===== src/rtl/tmr_voter_pkg.sv =====
// Shared types and the per-channel TMR classification function.
// Purely combinational content; no latency, no flow control.
package tmr_voter_pkg;

    typedef enum logic [1:0] {
        HEALTHY = 2'd0,
        SUSPECT = 2'd1,
        FAULTY  = 2'd2
    } replica_state_e;

    // Channels are zero-extended to VOTE_W so one function serves any W up to this width.
    localparam int VOTE_W   = 64;
    localparam int STREAK_W = 8;

    typedef logic [VOTE_W-1:0] word_t;

    typedef struct packed {
        word_t      voted;
        logic       corrected;
        logic       uncorrectable;
        logic [2:0] attr;
    } vote_t;

    function automatic vote_t classify_channel(
        input word_t      a,
        input word_t      b,
        input word_t      c,
        input logic [2:0] faulty
    );
        vote_t r;
        r = '0;
        if (faulty[0]) begin
            r.voted         = b;
            r.uncorrectable = (b != c);
        end else if (faulty[1]) begin
            r.voted         = a;
            r.uncorrectable = (a != c);
        end else if (faulty[2]) begin
            r.voted         = a;
            r.uncorrectable = (a != b);
        end else begin
            r.voted = (a & b) | (a & c) | (b & c);
            if (a == b && b != c) begin
                r.corrected = 1'b1;
                r.attr      = 3'b100;
            end else if (a == c && a != b) begin
                r.corrected = 1'b1;
                r.attr      = 3'b010;
            end else if (b == c && a != b) begin
                r.corrected = 1'b1;
                r.attr      = 3'b001;
            end else if (a != b && a != c && b != c) begin
                r.uncorrectable = 1'b1;
            end
        end
        return r;
    endfunction

endpackage


===== src/rtl/tmr_voter_if.sv =====
// Beat bus of the TMR voter: replica inputs and clear in, voted data and fault status out.
// No backpressure; a beat is accepted every cycle valid_i is high.
interface tmr_voter_if #(
    parameter int N_CH  = 4,
    parameter int W     = 32,
    parameter int CNT_W = 8
);
    logic                valid_i;
    logic [N_CH*W-1:0]   in_1_i;
    logic [N_CH*W-1:0]   in_2_i;
    logic [N_CH*W-1:0]   in_3_i;
    logic                clear_i;
    logic                valid_o;
    logic [N_CH*W-1:0]   voted_o;
    logic [N_CH-1:0]     err_corrected_o;
    logic [N_CH-1:0]     err_uncorrectable_o;
    logic [2:0]          replica_fault_o;
    logic [3*CNT_W-1:0]  replica_err_cnt_o;
    logic                degraded_o;

    modport slave (
        input  valid_i, in_1_i, in_2_i, in_3_i, clear_i,
        output valid_o, voted_o, err_corrected_o, err_uncorrectable_o,
               replica_fault_o, replica_err_cnt_o, degraded_o
    );

    modport master (
        output valid_i, in_1_i, in_2_i, in_3_i, clear_i,
        input  valid_o, voted_o, err_corrected_o, err_uncorrectable_o,
               replica_fault_o, replica_err_cnt_o, degraded_o
    );
endinterface


===== src/rtl/tmr_replica_monitor.sv =====
// Health FSM, mismatch streak and saturating error counter for one replica.
// State updates on the clock edge; at_thresh_o is combinational so the top can arbitrate retirement.
module tmr_replica_monitor
    import tmr_voter_pkg::*;
#(
    parameter int THRESH = 4,
    parameter int CNT_W  = 8
) (
    input  logic             clk_i,
    input  logic             rst_i,
    input  logic             valid_i,
    input  logic             mismatch_i,
    input  logic             clear_i,
    input  logic             retire_gnt_i,
    output replica_state_e   state_o,
    output logic [CNT_W-1:0] cnt_o,
    output logic             at_thresh_o
);
    localparam logic [STREAK_W-1:0] LAST = STREAK_W'(THRESH - 1);

    replica_state_e      state_q;
    logic [STREAK_W-1:0] streak_q;
    logic [CNT_W-1:0]    cnt_q;

    assign at_thresh_o = valid_i && mismatch_i && (state_q == SUSPECT) && (streak_q == LAST);
    assign state_o     = state_q;
    assign cnt_o       = cnt_q;

    always_ff @(posedge clk_i) begin
        if (rst_i || clear_i) begin
            state_q  <= HEALTHY;
            streak_q <= '0;
            cnt_q    <= '0;
        end else if (valid_i) begin
            if (mismatch_i && cnt_q != {CNT_W{1'b1}}) begin
                cnt_q <= cnt_q + 1'b1;
            end
            case (state_q)
                HEALTHY: begin
                    if (mismatch_i) begin
                        state_q  <= SUSPECT;
                        streak_q <= STREAK_W'(1);
                    end
                end
                SUSPECT: begin
                    if (!mismatch_i) begin
                        state_q  <= HEALTHY;
                        streak_q <= '0;
                    end else if (streak_q != LAST) begin
                        streak_q <= streak_q + 1'b1;
                    end else if (retire_gnt_i) begin
                        state_q  <= FAULTY;
                        streak_q <= '0;
                    end
                    // Denied retirement parks the replica at THRESH-1.
                end
                default: ;
            endcase
        end
    end

endmodule


===== src/rtl/tmr_voter_monitor.sv =====
// Registered multi-channel TMR voter with per-replica fault attribution and retirement.
// Latency 1 cycle; no backpressure, one beat per cycle.
module tmr_voter_monitor
    import tmr_voter_pkg::*;
#(
    parameter int N_CH   = 4,
    parameter int W      = 32,
    parameter int THRESH = 4,
    parameter int CNT_W  = 8
) (
    input  logic       clk_i,
    input  logic       rst_i,
    tmr_voter_if.slave bus
);
    replica_state_e     state [3];
    logic [CNT_W-1:0]   cnt [3];
    logic [2:0]         faulty;
    logic [2:0]         at_thresh;
    logic [2:0]         grant;
    logic [2:0]         attr_any;
    logic [2:0]         mismatch;
    logic               degraded;
    logic               mon_valid;
    word_t              a_w, b_w, c_w;
    vote_t              v;
    word_t              vote_w [N_CH];
    logic [N_CH*W-1:0]  voted_d, voted_q;
    logic [N_CH-1:0]    corr_d, corr_q;
    logic [N_CH-1:0]    uncorr_d, uncorr_q;
    logic               valid_q;
    logic [3*CNT_W-1:0] cnt_flat;

    always_comb begin
        faulty = '0;
        for (int r = 0; r < 3; r++) faulty[r] = (state[r] == FAULTY);
    end
    assign degraded = |faulty;

    always_comb begin
        a_w      = '0;
        b_w      = '0;
        c_w      = '0;
        v        = '0;
        vote_w   = '{default: '0};
        voted_d  = '0;
        corr_d   = '0;
        uncorr_d = '0;
        attr_any = '0;
        for (int c = 0; c < N_CH; c++) begin
            a_w = '0;
            b_w = '0;
            c_w = '0;
            a_w[W-1:0] = bus.in_1_i[c*W +: W];
            b_w[W-1:0] = bus.in_2_i[c*W +: W];
            c_w[W-1:0] = bus.in_3_i[c*W +: W];
            v = classify_channel(a_w, b_w, c_w, faulty);
            vote_w[c]          = v.voted;
            voted_d[c*W +: W]  = vote_w[c][W-1:0];
            corr_d[c]          = v.corrected;
            uncorr_d[c]        = v.uncorrectable;
            attr_any           = attr_any | v.attr;
        end
    end

    if (W < VOTE_W) begin : g_pad
        logic pad_unused;
        always_comb begin
            pad_unused = 1'b0;
            for (int c = 0; c < N_CH; c++) pad_unused = pad_unused ^ (^vote_w[c][VOTE_W-1:W]);
        end
    end

    // Healthy replicas stay frozen while degraded, so the monitors see no valid beats then.
    assign mon_valid = bus.valid_i & ~degraded;
    assign mismatch  = attr_any & {3{bus.valid_i}};

    always_comb begin
        grant = '0;
        if (at_thresh[0])      grant = 3'b001;
        else if (at_thresh[1]) grant = 3'b010;
        else if (at_thresh[2]) grant = 3'b100;
    end

    for (genvar r = 0; r < 3; r++) begin : g_mon
        tmr_replica_monitor #(
            .THRESH (THRESH),
            .CNT_W  (CNT_W)
        ) u_mon (
            .clk_i        (clk_i),
            .rst_i        (rst_i),
            .valid_i      (mon_valid),
            .mismatch_i   (mismatch[r]),
            .clear_i      (bus.clear_i),
            .retire_gnt_i (grant[r]),
            .state_o      (state[r]),
            .cnt_o        (cnt[r]),
            .at_thresh_o  (at_thresh[r])
        );
    end

    always_ff @(posedge clk_i) begin
        if (rst_i) begin
            valid_q  <= 1'b0;
            voted_q  <= '0;
            corr_q   <= '0;
            uncorr_q <= '0;
        end else begin
            valid_q  <= bus.valid_i;
            corr_q   <= bus.valid_i ? corr_d : '0;
            uncorr_q <= bus.valid_i ? uncorr_d : '0;
            if (bus.valid_i) voted_q <= voted_d;
        end
    end

    always_comb begin
        cnt_flat = '0;
        for (int r = 0; r < 3; r++) cnt_flat[r*CNT_W +: CNT_W] = cnt[r];
    end

    assign bus.valid_o             = valid_q;
    assign bus.voted_o             = voted_q;
    assign bus.err_corrected_o     = corr_q;
    assign bus.err_uncorrectable_o = uncorr_q;
    assign bus.replica_fault_o     = faulty;
    assign bus.replica_err_cnt_o   = cnt_flat;
    assign bus.degraded_o          = degraded;

endmodule


===== src/flat_wrapper.sv =====
// flat-port wrapper written by rule: the top's interface ports become plain ports
module tmr_voter_monitor_flat import tmr_voter_pkg::*;
#(
    parameter int N_CH   = 4,
    parameter int W      = 32,
    parameter int THRESH = 4,
    parameter int CNT_W  = 8
)
  (clk_i, rst_i, bus_valid_i, bus_in_1_i, bus_in_2_i, bus_in_3_i, bus_clear_i, bus_valid_o, bus_voted_o, bus_err_corrected_o, bus_err_uncorrectable_o, bus_replica_fault_o, bus_replica_err_cnt_o, bus_degraded_o);
  tmr_voter_if #(.N_CH(N_CH), .W(W), .CNT_W(CNT_W)) bus_i ();
  input  logic clk_i;
  input  logic rst_i;
  input wire logic [$bits(bus_i.valid_i)-1:0] bus_valid_i;
  input wire logic [$bits(bus_i.in_1_i)-1:0] bus_in_1_i;
  input wire logic [$bits(bus_i.in_2_i)-1:0] bus_in_2_i;
  input wire logic [$bits(bus_i.in_3_i)-1:0] bus_in_3_i;
  input wire logic [$bits(bus_i.clear_i)-1:0] bus_clear_i;
  output wire logic [$bits(bus_i.valid_o)-1:0] bus_valid_o;
  output wire logic [$bits(bus_i.voted_o)-1:0] bus_voted_o;
  output wire logic [$bits(bus_i.err_corrected_o)-1:0] bus_err_corrected_o;
  output wire logic [$bits(bus_i.err_uncorrectable_o)-1:0] bus_err_uncorrectable_o;
  output wire logic [$bits(bus_i.replica_fault_o)-1:0] bus_replica_fault_o;
  output wire logic [$bits(bus_i.replica_err_cnt_o)-1:0] bus_replica_err_cnt_o;
  output wire logic [$bits(bus_i.degraded_o)-1:0] bus_degraded_o;
  assign bus_i.valid_i = bus_valid_i;
  assign bus_i.in_1_i = bus_in_1_i;
  assign bus_i.in_2_i = bus_in_2_i;
  assign bus_i.in_3_i = bus_in_3_i;
  assign bus_i.clear_i = bus_clear_i;
  assign bus_valid_o = bus_i.valid_o;
  assign bus_voted_o = bus_i.voted_o;
  assign bus_err_corrected_o = bus_i.err_corrected_o;
  assign bus_err_uncorrectable_o = bus_i.err_uncorrectable_o;
  assign bus_replica_fault_o = bus_i.replica_fault_o;
  assign bus_replica_err_cnt_o = bus_i.replica_err_cnt_o;
  assign bus_degraded_o = bus_i.degraded_o;
  tmr_voter_monitor #(.N_CH(N_CH), .W(W), .THRESH(THRESH), .CNT_W(CNT_W)) u_core (.clk_i(clk_i), .rst_i(rst_i), .bus(bus_i));
endmodule

===== config.mk =====
export PLATFORM = asap7
export DESIGN_NAME = tmr_voter_monitor_flat
export DESIGN_NICKNAME = d
export VERILOG_FILES = /design/src/rtl/tmr_voter_pkg.sv /design/src/rtl/tmr_voter_if.sv /design/src/rtl/tmr_replica_monitor.sv /design/src/rtl/tmr_voter_monitor.sv /design/src/flat_wrapper.sv
export SDC_FILE = /design/constraint.sdc
export NUM_CORES = 1
export LEC_CHECK = 0
export BUFFER_PORTS_ARGS = -buffer_cell BUFx2_ASAP7_75t_R
export CELL_PAD_IN_SITES_DETAIL_PLACEMENT = 0
export CELL_PAD_IN_SITES_GLOBAL_PLACEMENT = 1
export CORE_ASPECT_RATIO = 0.5
export CORE_MARGIN = 1
export CORE_UTILIZATION = 43
export CORNER = BC
export CTS_CLUSTER_SIZE = 16
export DETAILED_ROUTE_END_ITERATION = 12
export MAX_ROUTING_LAYER = M5
export PLACE_DENSITY_LB_ADDON = 0.05
export REMOVE_ABC_BUFFERS = 1
export SLEW_MARGIN = 5
export SYNTH_ARGS = -nofsm -noshare
export SYNTH_HDL_FRONTEND = slang
export SYNTH_HIERARCHICAL = 1
export SYNTH_MINIMUM_KEEP_SIZE = 0
export SYNTH_SLANG_ARGS = --single-unit

===== constraint.sdc =====
# times in ps, capacitances in fF
create_clock -name clk_i -period 502 [get_ports clk_i]
set_clock_uncertainty 10 [all_clocks]
set_input_delay 75.3 -clock clk_i [delete_from_list [all_inputs] [get_ports clk_i]]
set_output_delay 75.3 -clock clk_i [all_outputs]
set_load 2 [all_outputs]

==> qor.yml, run 1 <==
fin_crit_ps: 403
holdCritPathClass: "flop to flop"
crit_arrival_ps: 449
die_area_um2: 713
relSlewSlack: 0.0715
setup_viol: 0
ctsHoldBuffers: 0
core_area_um2: 600
clk_latency_ps: 68
start_util: 0.433
hold_violations: 0
cp_cell_sequence: "BUFx2, XOR2x2, OR4x1, OR5x1, OR3x1, AO22x1, OA21x2, AND2x2, AND3x1, AND2x2, INVx1, AND3x1, INVx1, AND4x1, AO21x2, OR4x1, OA211x2"
fin_cells: 2604
crit_slowest_cell: "OR5x1"
die_h_um: 19.4
place_ws_ps: 36.7
std_cell_rows: 64
ioPinCount: 553
nets: 2818
crit_buf_inv: 3
dpl_cell_area_um2: 298
m3_usage: 0.241
drv_cap: 0
fin_ws_ps: 98.9
wl_per_cell_um: 3.02
synth_warnings: 36
overflow: 0
grt_usage: 0.167
grt_max_degree: 128
critical_path.max_fanout: 7
clock-root-buffer: "BUFx8"
ys_ff_latch: 191
crit_family: "simple AND/OR/NAND/NOR gates"
yosysSeqAreaShare: 0.214
grt_pass1_vias: 20100
synthCells: 1971
first_iter_violations: 416
yosysUniqueCellTypes: 39
grtUsagem2: 0.274
tightest_slew_ps: 297
fin_crit_sh: 0.803
area_delta_synth_final_pct: 18.0
m4_usage: 0.0295
critPathKind: "input port to flop"
cts_buffers: 17
hpwl_um: 6000
syn-cell-area_um2: 260
slowest_delay_ps: 35
final_common_cell: "BUFx2"
dr.pass1.iters: 4
startpoint_type: "input port"
diodes: 0
synth_ff_type: "DFFHQNx1"
ys_async_sr_fraction: 0
postCtsSetupBuffers: 0
status: "finished, final reports clean"
fillers: 3366
clk_pin_slew_worst_paths_ps: 13
gp_congestion: 0.670
fmax_ghz: 2.48
grt_pass1_wl_um: 11500
busiest_layer: "M2"
critPathRequiredTime_ps: 548
p_leak_nw: 206
h-tree-depth: 4
rsz0062_at_grt: "false"
viasPerCell: 8.34
drv_slew: 0
cts_buffer_depth: 2
design_area_um2: 307
irDropWorstVdd_uv: 3350
drive_above_1_share: 0.699
p_per_area_nw_per_um2: 6350
num_vias: 21700
drc_errors: 0
detail-route-antenna-nets: 0
cts_tree: "built"
portBuffers: 552
synth.avg_cell_area_um2: 0.132
critPathCaptureType: "flop"
totalNegativeSetupSlack_ps: 0
most-common-layout-cells: "552 x BUFx2, 392 x OA21x2, 256 x XOR2x2, 202 x INVx1, 191 x DFFHQNx1"
dp_cells: 2572
cts.sinks: 191
p_total_mw: 1.95
post_cts_resized: 0
wl_um: 7880
die_w_um: 36.8
[report_power, final]
part	switching (mW)	total, mW	internal, mW	leakage, nW
clock	0.300	0.710	0.410	8.01
combinational	0.242	0.625	0.383	167
sequential	0.00851	0.614	0.605	30.9
[routing by layer]
layer,wire length [µm],vias up
M6,0,0
M3,3550,1216
M1,-,8249
M2,2940,11700
M7,0,-
M4,496,564
M5,893,0
[area by class of cell]
class / instances / area (µm²) / share of cell area
clock buffer: 20 / 6.62 / 0.0216
clock inverter: 12 / 2.71 / 0.00884
inverter: 206 / 9.10 / 0.0296
multi-input combinational: 1444 / 186 / 0.605
sequential: 191 / 55.7 / 0.181
tap: 161 / 4.69 / 0.0153
timing repair buffer: 570 / 42.3 / 0.138
[per-stage QoR]
step,hold WS [ps],util
finish,30.0,0.512
floorplan,27.2,-
global placement,29.4,0.496
global route,29.1,0.512
detailed placement,29.6,0.496
CTS,25.8,0.512
[worst reg2reg max path, delay by kind of cell, from the launching register on]
kind / cells / stage delay (ps)
flip-flops: 1 / 46
buffers and inverters: 5 / 74
AND/OR/NAND/NOR: 7 / 180
AO/OA/AOI/OAI: 3 / 62
[flip-flops by register name, summed over array words and instances, names as in the netlist]
signal / count
u_core/bus.err_corrected_o: 4
u_core/bus.err_uncorrectable_o: 4
u_core/bus.valid_o: 1
u_core/bus.voted_o: 128
u_core/g_mon.u_mon/cnt_o: 24
u_core/g_mon.u_mon/state_o: 6
u_core/g_mon.u_mon/streak_q: 24
[logic make-up (layout without fill, tap and decap cells)]
| kind of cell | count (synthesis) | after routing | synth area share |
|---|---|---|---|
| AO/OA/AOI/OAI | 752 | 752 | 0.357 |
| XOR/XNOR | 387 | 387 | 0.239 |
| buffers and inverters | 336 | 808 | 0.0720 |
| flip-flops | 191 | 191 | 0.214 |
| AND/OR/NAND/NOR | 305 | 305 | 0.118 |
[path summary, 6_finish.rpt]
| check | startpoint | endpoint | slack [ps] | cells past startpoint |
|---|---|---|---|---|
| max | bus_in_2_i[44] | u_core/g_mon[2].u_mon/streak_q[0] | 99 | 17 |
| min | u_core/g_mon[0].u_mon/cnt_o[7] | u_core/g_mon[0].u_mon/cnt_o[7] | 30 | 1 |
| max reg2reg | u_core/g_mon[0].u_mon/state_o[0] | u_core/g_mon[2].u_mon/streak_q[3] | 116 | 15 |
| min reg2reg | u_core/g_mon[0].u_mon/cnt_o[7] | u_core/g_mon[0].u_mon/cnt_o[7] | 30 | 1 |
[cells in the mapped netlist, types with 3 or more instances]
master	count	area [µm²]
AND2x2	18	1.57
AND3x1	28	2.45
AND4x1	51	5.21
AND4x2	4	0.467
AND5x1	10	1.17
AO21x1	26	2.27
AO21x2	4	0.408
AO221x1	3	0.437
AO22x1	19	2.49
AOI21x1	11	1.28
AOI22x1	5	0.729
BUFx2	127	9.26
BUFx6f	3	0.437
DFFHQNx1	191	55.7
INVx1	205	8.97
NAND2x1	27	2.36
NAND3x1	3	0.481
NOR2x1	13	1.14
NOR3x1	10	1.60
OA211x2	22	2.57
OA21x2	392	40.0
OA222x2	125	21.9
OA22x2	125	18.2
OAI21x1	14	1.63
OR2x2	16	1.40
OR3x1	18	1.57
OR4x1	81	8.27
OR5x1	21	2.45
XNOR2x2	131	21.0
XOR2x2	256	41.1
Power figures use the tool's default switching activity.
==> run 2, diff against run 1 <==
--- a/config.mk
+++ b/config.mk
@@ -5,12 +5,13 @@
 export SDC_FILE = /design/constraint.sdc
 export NUM_CORES = 1
 export LEC_CHECK = 0
+export ABC_AREA = 1
 export BUFFER_PORTS_ARGS = -buffer_cell BUFx2_ASAP7_75t_R
 export CELL_PAD_IN_SITES_DETAIL_PLACEMENT = 0
 export CELL_PAD_IN_SITES_GLOBAL_PLACEMENT = 1
 export CORE_ASPECT_RATIO = 0.5
 export CORE_MARGIN = 1
-export CORE_UTILIZATION = 43
+export CORE_UTILIZATION = 39
 export CORNER = BC
 export CTS_CLUSTER_SIZE = 16
 export DETAILED_ROUTE_END_ITERATION = 12
==> constraint.sdc (replaced) <==
# times in ps, capacitances in fF
create_clock -name clk_i -period 340 [get_ports clk_i]
set_clock_uncertainty 10 [all_clocks]
set_input_delay 51 -clock clk_i [delete_from_list [all_inputs] [get_ports clk_i]]
set_output_delay 51 -clock clk_i [all_outputs]
set_load 2 [all_outputs]
==> run 2 against run 1 <==
Register-to-register slack got worse by 100 ps. Combinational power rose by 120%. Critical path depth fell by 8. Non-clock buffer count rose by 377. Global-route usage fell by 1.4 points. Die area rose by 35%. Power rose by 68%. Worst setup slack got worse by 85 ps. Sequential share of layout area fell by 4.6 points. Wire length rose by 22%. First-iteration DRC count fell by 23%.
==> qor.yml, run 2 <==
critPathKind: "flop to flop"
p_per_area_nw_per_um2: 7970  # +26%
swShare: 0.315  # +0.0324
yosys-top-cells-count: "453 x NOR2x1, 401 x NAND2x1, 357 x XNOR2x2"
ys_async_sr_fraction: 0  # unchanged
pwr-share-seq: 0.280  # -0.035
wl_per_cell_um: 2.48  # -18%
num_vias: 26500  # +22%
overflow: 0  # unchanged
relSlewSlack: 0.356  # +0.285
hold_violations: 0  # unchanged
synth_top_area_frac: 0.175  # -0.0392
p_sw_mw: 1.03  # +88%
synth_ff_type: "DFFHQNx1"
portBuffers: 552  # unchanged
most-common-layout-cells: "550 x BUFx2, 453 x NOR2x1, 401 x NAND2x1, 357 x XNOR2x2, 339 x BUFx3"
pwr-share-comb: 0.412  # +0.091
p_leak_nw: 301  # +46%
dp_cells: 3853  # +50%
grt_pass1_wl_um: 14000  # +22%
synth_warnings: 36  # unchanged
wl_um: 9640  # +22%
final_common_cell: "BUFx2"
fin_ws_ps: 13.6  # -85.3 ps
cts_buffers: 17  # unchanged
fin_cells: 3888  # +49%
cts_tree: "built"
yosysSeqAreaShare: 0.170  # -0.0440
diodes: 0  # unchanged
dr.pass1.iters: 4  # unchanged
first_iter_violations: 322  # -23%
startpoint_type: "flop"
fin_crit_sh: 0.960
core_area_um2: 829  # +38%
die_h_um: 22.5  # +16%
fmax_ghz: 3.06
fillers: 4789  # +42%
h-tree-depth: 4  # unchanged
clock-root-buffer: "BUFx8"
p_clk_frac: 0.308  # -0.056
hpwl_um: 7620  # +27%
area_delta_synth_final_pct: 25.9
synthCells: 2821  # +43%
std_cell_rows: 75  # +17%
nets: 4075  # +45%
start_util: 0.395  # -0.0386
rsz0062_at_grt: "false"
die_area_um2: 966  # +35%
ctsHoldBuffers: 0  # unchanged
setup_viol: 0  # unchanged
irDropWorstVdd_uv: 4760  # +42%
grt_pass1_vias: 25100  # +25%
yosysUniqueCellTypes: 34  # -13%
detail-route-antenna-nets: 0  # unchanged
drc_errors: 0  # unchanged
die_w_um: 43.0  # +17%
ioPinCount: 553  # unchanged
clk_latency_ps: 71  # +3 ps
drv_slew: 0  # unchanged
largest_reg_flops: 128  # unchanged
yosysTopAreaCell: "XNOR2x2"
clk_pin_slew_worst_paths_ps: 13  # about the same
place_ws_ps: -38.7  # -75.5 ps
status: "finished, final reports clean"
p_int_mw: 2.25  # +61%
tightest_slew_ps: 206  # -91.1 ps
grt_usage: 0.154  # -0.0136
syn-cell-area_um2: 327  # +26%
cts.sinks: 191  # unchanged
cts_buffer_depth: 2  # unchanged
critPathCaptureType: "flop"
crit_arrival_ps: 373  # -76 ps
p_total_mw: 3.28  # +68%
synth.avg_cell_area_um2: 0.116  # -12%
fin_crit_ps: 326
critical_path.max_fanout: 110  # +103
grt_max_degree: 127  # -0.78%
viasPerCell: 6.80  # -18%
synth_most_common_cell: "NOR2x1"
drive_above_1_share: 0.538  # -0.161
gp_congestion: 0.653  # -2.7%
ys_ff_latch: 191  # unchanged
holdCritPathClass: "input port to flop"
drv_cap: 0  # unchanged
postCtsSetupBuffers: 0  # unchanged
critPathRequiredTime_ps: 387  # -161 ps
synthTopCellsByArea: "XNOR2x2 17%, DFFHQNx1 17%, NOR2x1 12%, NAND2x1 11%, XOR2x2 9.8%"
[run 2: final cells by class]
class                           instances  area [µm²]  area share
Timing Repair Buffer                  947        79.0       0.192
Tap cell                              188        5.48      0.0133
Clock buffer                           21        6.33      0.0154
Sequential cell                       191        55.7       0.135
Multi-Input combinational cell       2248         251       0.608
Inverter                              282        12.7      0.0308
Clock inverter                         11        2.10     0.00510
[run 2: path summary, 6_finish.rpt]
kind,from,slack (ps),cells past startpoint,to
worst min-delay path,bus_clear_i,14,5,u_core/g_mon[1].u_mon/streak_q[0]
worst max register to register,u_core/g_mon[0].u_mon/state_o[1],14,9,u_core/bus.voted_o[123]
worst max-delay path,u_core/g_mon[0].u_mon/state_o[1],14,9,u_core/bus.voted_o[123]
worst min register to register,u_core/g_mon[1].u_mon/cnt_o[7],29,1,u_core/g_mon[1].u_mon/cnt_o[7]
[run 2: layer usage]
layer | vias up | wire length, µm | global-route usage
M7 | - | 0 | -
M6 | 0 | 0 | -
M5 | 0 | 766 | 0.0597
M4 | 529 | 462 | 0.0238
M3 | 1180 | 4590 | 0.239
M2 | 14000 | 3820 | 0.255
M1 | 10800 | - | -
[run 2: logic make-up (layout without fill, tap and decap cells)]
group,Yosys count,after routing,share of synthesized area
AO/OA/AOI/OAI,517,517,0.172
XOR/XNOR,558,558,0.273
buffers and inverters,382,1261,0.0641
flip-flops,191,191,0.170
AND/OR/NAND/NOR,1173,1173,0.320
[run 2: power by group through the flow]
stage	combinational [mW]	clock [mW]	sequential (mW)
global placement	1.35	0	0.946
detailed placement	1.35	0	0.946
CTS	1.36	1.03	0.921
global route	1.40	1.05	0.922
floorplan	0.869	0	0.944
finish	1.35	1.01	0.921
[run 2: timing repair]
item                                    4_1_cts  5_1_grt
pin swaps                                     0        0
endpoints found under the setup margin        1        1
resized for setup                             1        3
cloned                                        0        2
[run 2: per-stage QoR]
stage | hold WS, ps | utilization | instance area (µm²) | setup TNS [ps]
2_1_floorplan | 27.2 | - | 319 | -33509
3_3_place_gp | 29.3 | 0.486 | 403 | -869
3_5_place_dp | 28.9 | 0.486 | 403 | -924
4_1_cts | 4.71 | 0.496 | 411 | 0
5_1_grt | 11.9 | 0.497 | 412 | 0
6_report | 14.1 | 0.497 | 412 | 0
[run 2: worst max-delay path: stages, from the launching register on]
cell and delay, ps:
DFFHQNx1 47, INVx3 12, AND2x4 16, INVx2 10, BUFx6f 35, NAND2x2 37, BUFx24 34, AND3x1 26
OA21x2 15, OA21x2 16
==> run 3, diff against run 2 <==
--- a/config.mk
+++ b/config.mk
@@ -21,6 +21,4 @@
 export SLEW_MARGIN = 5
 export SYNTH_ARGS = -nofsm -noshare
 export SYNTH_HDL_FRONTEND = slang
-export SYNTH_HIERARCHICAL = 1
-export SYNTH_MINIMUM_KEEP_SIZE = 0
 export SYNTH_SLANG_ARGS = --single-unit
==> run 3 against run 2 <==
First-iteration DRC count up 14%. Fmax shrank 0.45%. Synthesized cell count is 4.9% higher. Power down 2.2%. Die area grew 0.91%. Via count down 5.1%. Sequential power decreased by 2%. Combinational power is 8% lower. Worst setup slack got worse by 1.5 ps. Non-clock buffer count is 354 lower. Core utilization decreased by 3.7 points. Largest power group unchanged. Highest routed layer unchanged.
==> qor.yml, run 3 <==
synth_most_common_cell: "INVx1"
setup_viol: 0  # unchanged
p_per_area_nw_per_um2: 8380  # +5.2%
irDropWorstVdd_uv: 5270  # +11%
yosysUniqueCellTypes: 35  # +2.9%
portBuffers: 552  # unchanged
utilization: 0.460  # -0.0367
grt_max_degree: 126  # -0.79%
r2r-start: "u_core.g_mon[0].u_mon.state_o[0]"
critPathCapture: "u_core.bus.voted_o[95]"
core_area_um2: 832  # +0.40%
drv_slew: 0  # unchanged
nets: 3853  # -5.4%
startpoint_type: "flop"
num_vias: 25100  # -5.1%
viasPerCell: 6.85  # +0.68%
cts_buffers: 17  # unchanged
ys_ff_latch: 191  # unchanged
largest_reg_flops: 128  # unchanged
relSlewSlack: 0.315  # -0.0409
synth_xor_xnor_area_share: 0.257  # -0.0167
grt_usage: 0.143  # -0.0105
critPathRequiredTime_ps: 392  # +5 ps
synthTopCellsByArea: "DFFHQNx1 17%, NAND2x1 12%, XNOR2x2 11%, XOR2x2 11%, NOR2x1 8.5%"
fmax_ghz: 3.05  # -0.45%
status: "finished, final reports clean"
yosysTopAreaCell: "DFFHQNx1"
synth_adder_area_share: 0  # unchanged
grt_pass1_vias: 23500  # -6.2%
p_sw_mw: 1.06  # +3.0%
fin_crit_ps: 328  # +1.47 ps
area_delta_synth_final_pct: 15.9
wl_per_cell_um: 2.47  # -0.40%
most-common-layout-cells: "554 x BUFx2, 490 x INVx1, 445 x NAND2x1, 320 x NOR2x1, 271 x OA21x2"
syn-cell-area_um2: 330  # +0.98%
cts_tree: "built"
hold_violations: 0  # unchanged
drv_cap: 0  # unchanged
pwr-share-seq: 0.282  # +0.002
die_w_um: 43.2  # +0.47%
wl_um: 9050  # -6.1%
tightest_slew_ps: 219  # +13.1 ps
clk_pin_slew_worst_paths_ps: 14  # about the same
reg2reg_slack_ps: 12  # about the same
start_util: 0.397  # +0.00230
rsz0062_at_grt: "false"
yosysSeqAreaShare: 0.169  # -0.00165
overflow: 0  # unchanged
cts_buffer_depth: 2  # unchanged
holdWs_ps: 6.52  # -7.60 ps
grt_pass1_wl_um: 13200  # -5.9%
drc_errors: 0  # unchanged
h-tree-depth: 4  # unchanged
critPathKind: "flop to flop"
synth_top_area_frac: 0.169  # -0.00642
drive_above_1_share: 0.455  # -0.0827
crit_arrival_ps: 379  # +6 ps
fin_crit_sh: 0.964  # +0.00432
cts.sinks: 191  # unchanged
holdCritPathClass: "input port to flop"
gp_congestion: 0.620  # -5.0%
clock-root-buffer: "BUFx8"
p_clk_frac: 0.333  # +0.025
die_area_um2: 975  # +0.91%
std_cell_rows: 75  # unchanged
diodes: 0  # unchanged
synth_warnings: 1  # -97%
detail-route-antenna-nets: 0  # unchanged
synth_comb_area_leader: "simple AND/OR/NAND/NOR gates"
pwr-share-comb: 0.385  # -0.027
dr.pass1.iters: 4  # unchanged
reg2reg_depth: 8  # -1
p_leak_nw: 266  # -12%
final_common_cell: "BUFx2"
synth_compound_area_frac: 0.204  # +0.0317
fillers: 4706  # -1.7%
die_h_um: 22.6  # +0.44%
critPathCaptureType: "flop"
hpwl_um: 7200  # -5.5%
r2r_end: "u_core.bus.voted_o[95]"
swShare: 0.332  # +0.0168
p_int_mw: 2.15  # -4.6%
synth_ff_type: "DFFHQNx1"
synthSimpleGateAreaFrac: 0.279  # -0.0410
synthCells: 2959  # +4.9%
clk_latency_ps: 65  # -6 ps
critical_path.max_fanout: 64  # -42%
ys_async_sr_fraction: 0  # unchanged
synth.avg_cell_area_um2: 0.112  # -3.7%
first_iter_violations: 366  # +14%
crit_start: "u_core.g_mon[0].u_mon.state_o[0]"
yosys-top-cells-count: "493 x INVx1, 446 x NAND2x1, 320 x NOR2x1"
ioPinCount: 553  # unchanged
-- run 3: metrics by stage --
stage	cell area (µm²)	instances	total power, mW	TNS (ps)	worst slack (ps)
3_3_place_gp	373	3631	2.17	0	13.2
6_report	383	3666	3.21	0	12.1
3_5_place_dp	373	3631	2.18	0	11.2
5_1_grt	383	3666	3.32	0	15.8
2_1_floorplan	322	2853	1.82	-144516	-982
4_1_cts	383	3666	3.24	0	32.1
-- run 3: cells by family (layout without fill, tap and decap cells) --
| logic type | after synthesis | after routing |
|---|---|---|
| AND/OR/NAND/NOR | 1029 | 1029 |
| buffers and inverters | 604 | 1123 |
| XOR/XNOR | 524 | 524 |
| AO/OA/AOI/OAI | 611 | 611 |
| flip-flops | 191 | 191 |
-- run 3: worst min-delay path by stage --
| stage | from | to | cells after the start |
|---|---|---|---|
| floorplan | u_core.g_mon[2].u_mon.cnt_o[7] | u_core.g_mon[2].u_mon.cnt_o[7] | 1 |
| global placement | u_core.g_mon[1].u_mon.cnt_o[7] | u_core.g_mon[1].u_mon.cnt_o[7] | 1 |
| detailed placement | u_core.g_mon[2].u_mon.cnt_o[7] | u_core.g_mon[2].u_mon.cnt_o[7] | 1 |
| CTS | bus_in_2_i[51] | u_core.bus.voted_o[51] | 4 |
| global route | bus_in_2_i[80] | u_core.bus.voted_o[80] | 4 |
| finish | bus_in_2_i[80] | u_core.bus.voted_o[80] | 4 |
-- run 3: what timing repair did --
item	CTS	global route
resized for setup	0	0
setup buffers	0	0
hold endpoints to repair	6	0
setup endpoints to repair	0	0
hold buffers	3	0
-- run 3: final cells by class --
type,instances,area (µm²),area share
clock buffers,19,6.18,0.0161
clock inverters,13,4.10,0.0107
flip-flops and latches,191,55.7,0.145
inverters,498,21.9,0.0573
well taps,188,5.48,0.0143
multi-input cells,2164,245,0.638
repair buffers,593,45.1,0.118
-- run 3: worst max-delay path, stage by stage (launching register included) --
cell      delay, ps
DFFHQNx1         45
INVx1            16
NOR2x1           16
INVx3             7
BUFx6f           19
BUFx3            60
OA211x2          52
NOR2x1           17
AOI21x1           9
-- run 3: power by group through the flow --
stage / Clock [mW] / Sequential (mW) / Combinational [mW]
6_report: 1.07 / 0.907 / 1.24
5_1_grt: 1.12 / 0.907 / 1.29
4_1_cts: 1.09 / 0.908 / 1.25
3_5_place_dp: 0 / 0.933 / 1.24
3_3_place_gp: 0 / 0.933 / 1.24
2_1_floorplan: 0 / 0.932 / 0.890
-- run 3: routing by layer --
metal,wire (µm),GRT usage,vias up
M7,0,-,-
M2,3540,0.235,13400
M3,4120,0.213,1014
M5,936,0.0678,0
M1,-,-,10200
M4,456,0.0260,522
M6,0,-,0
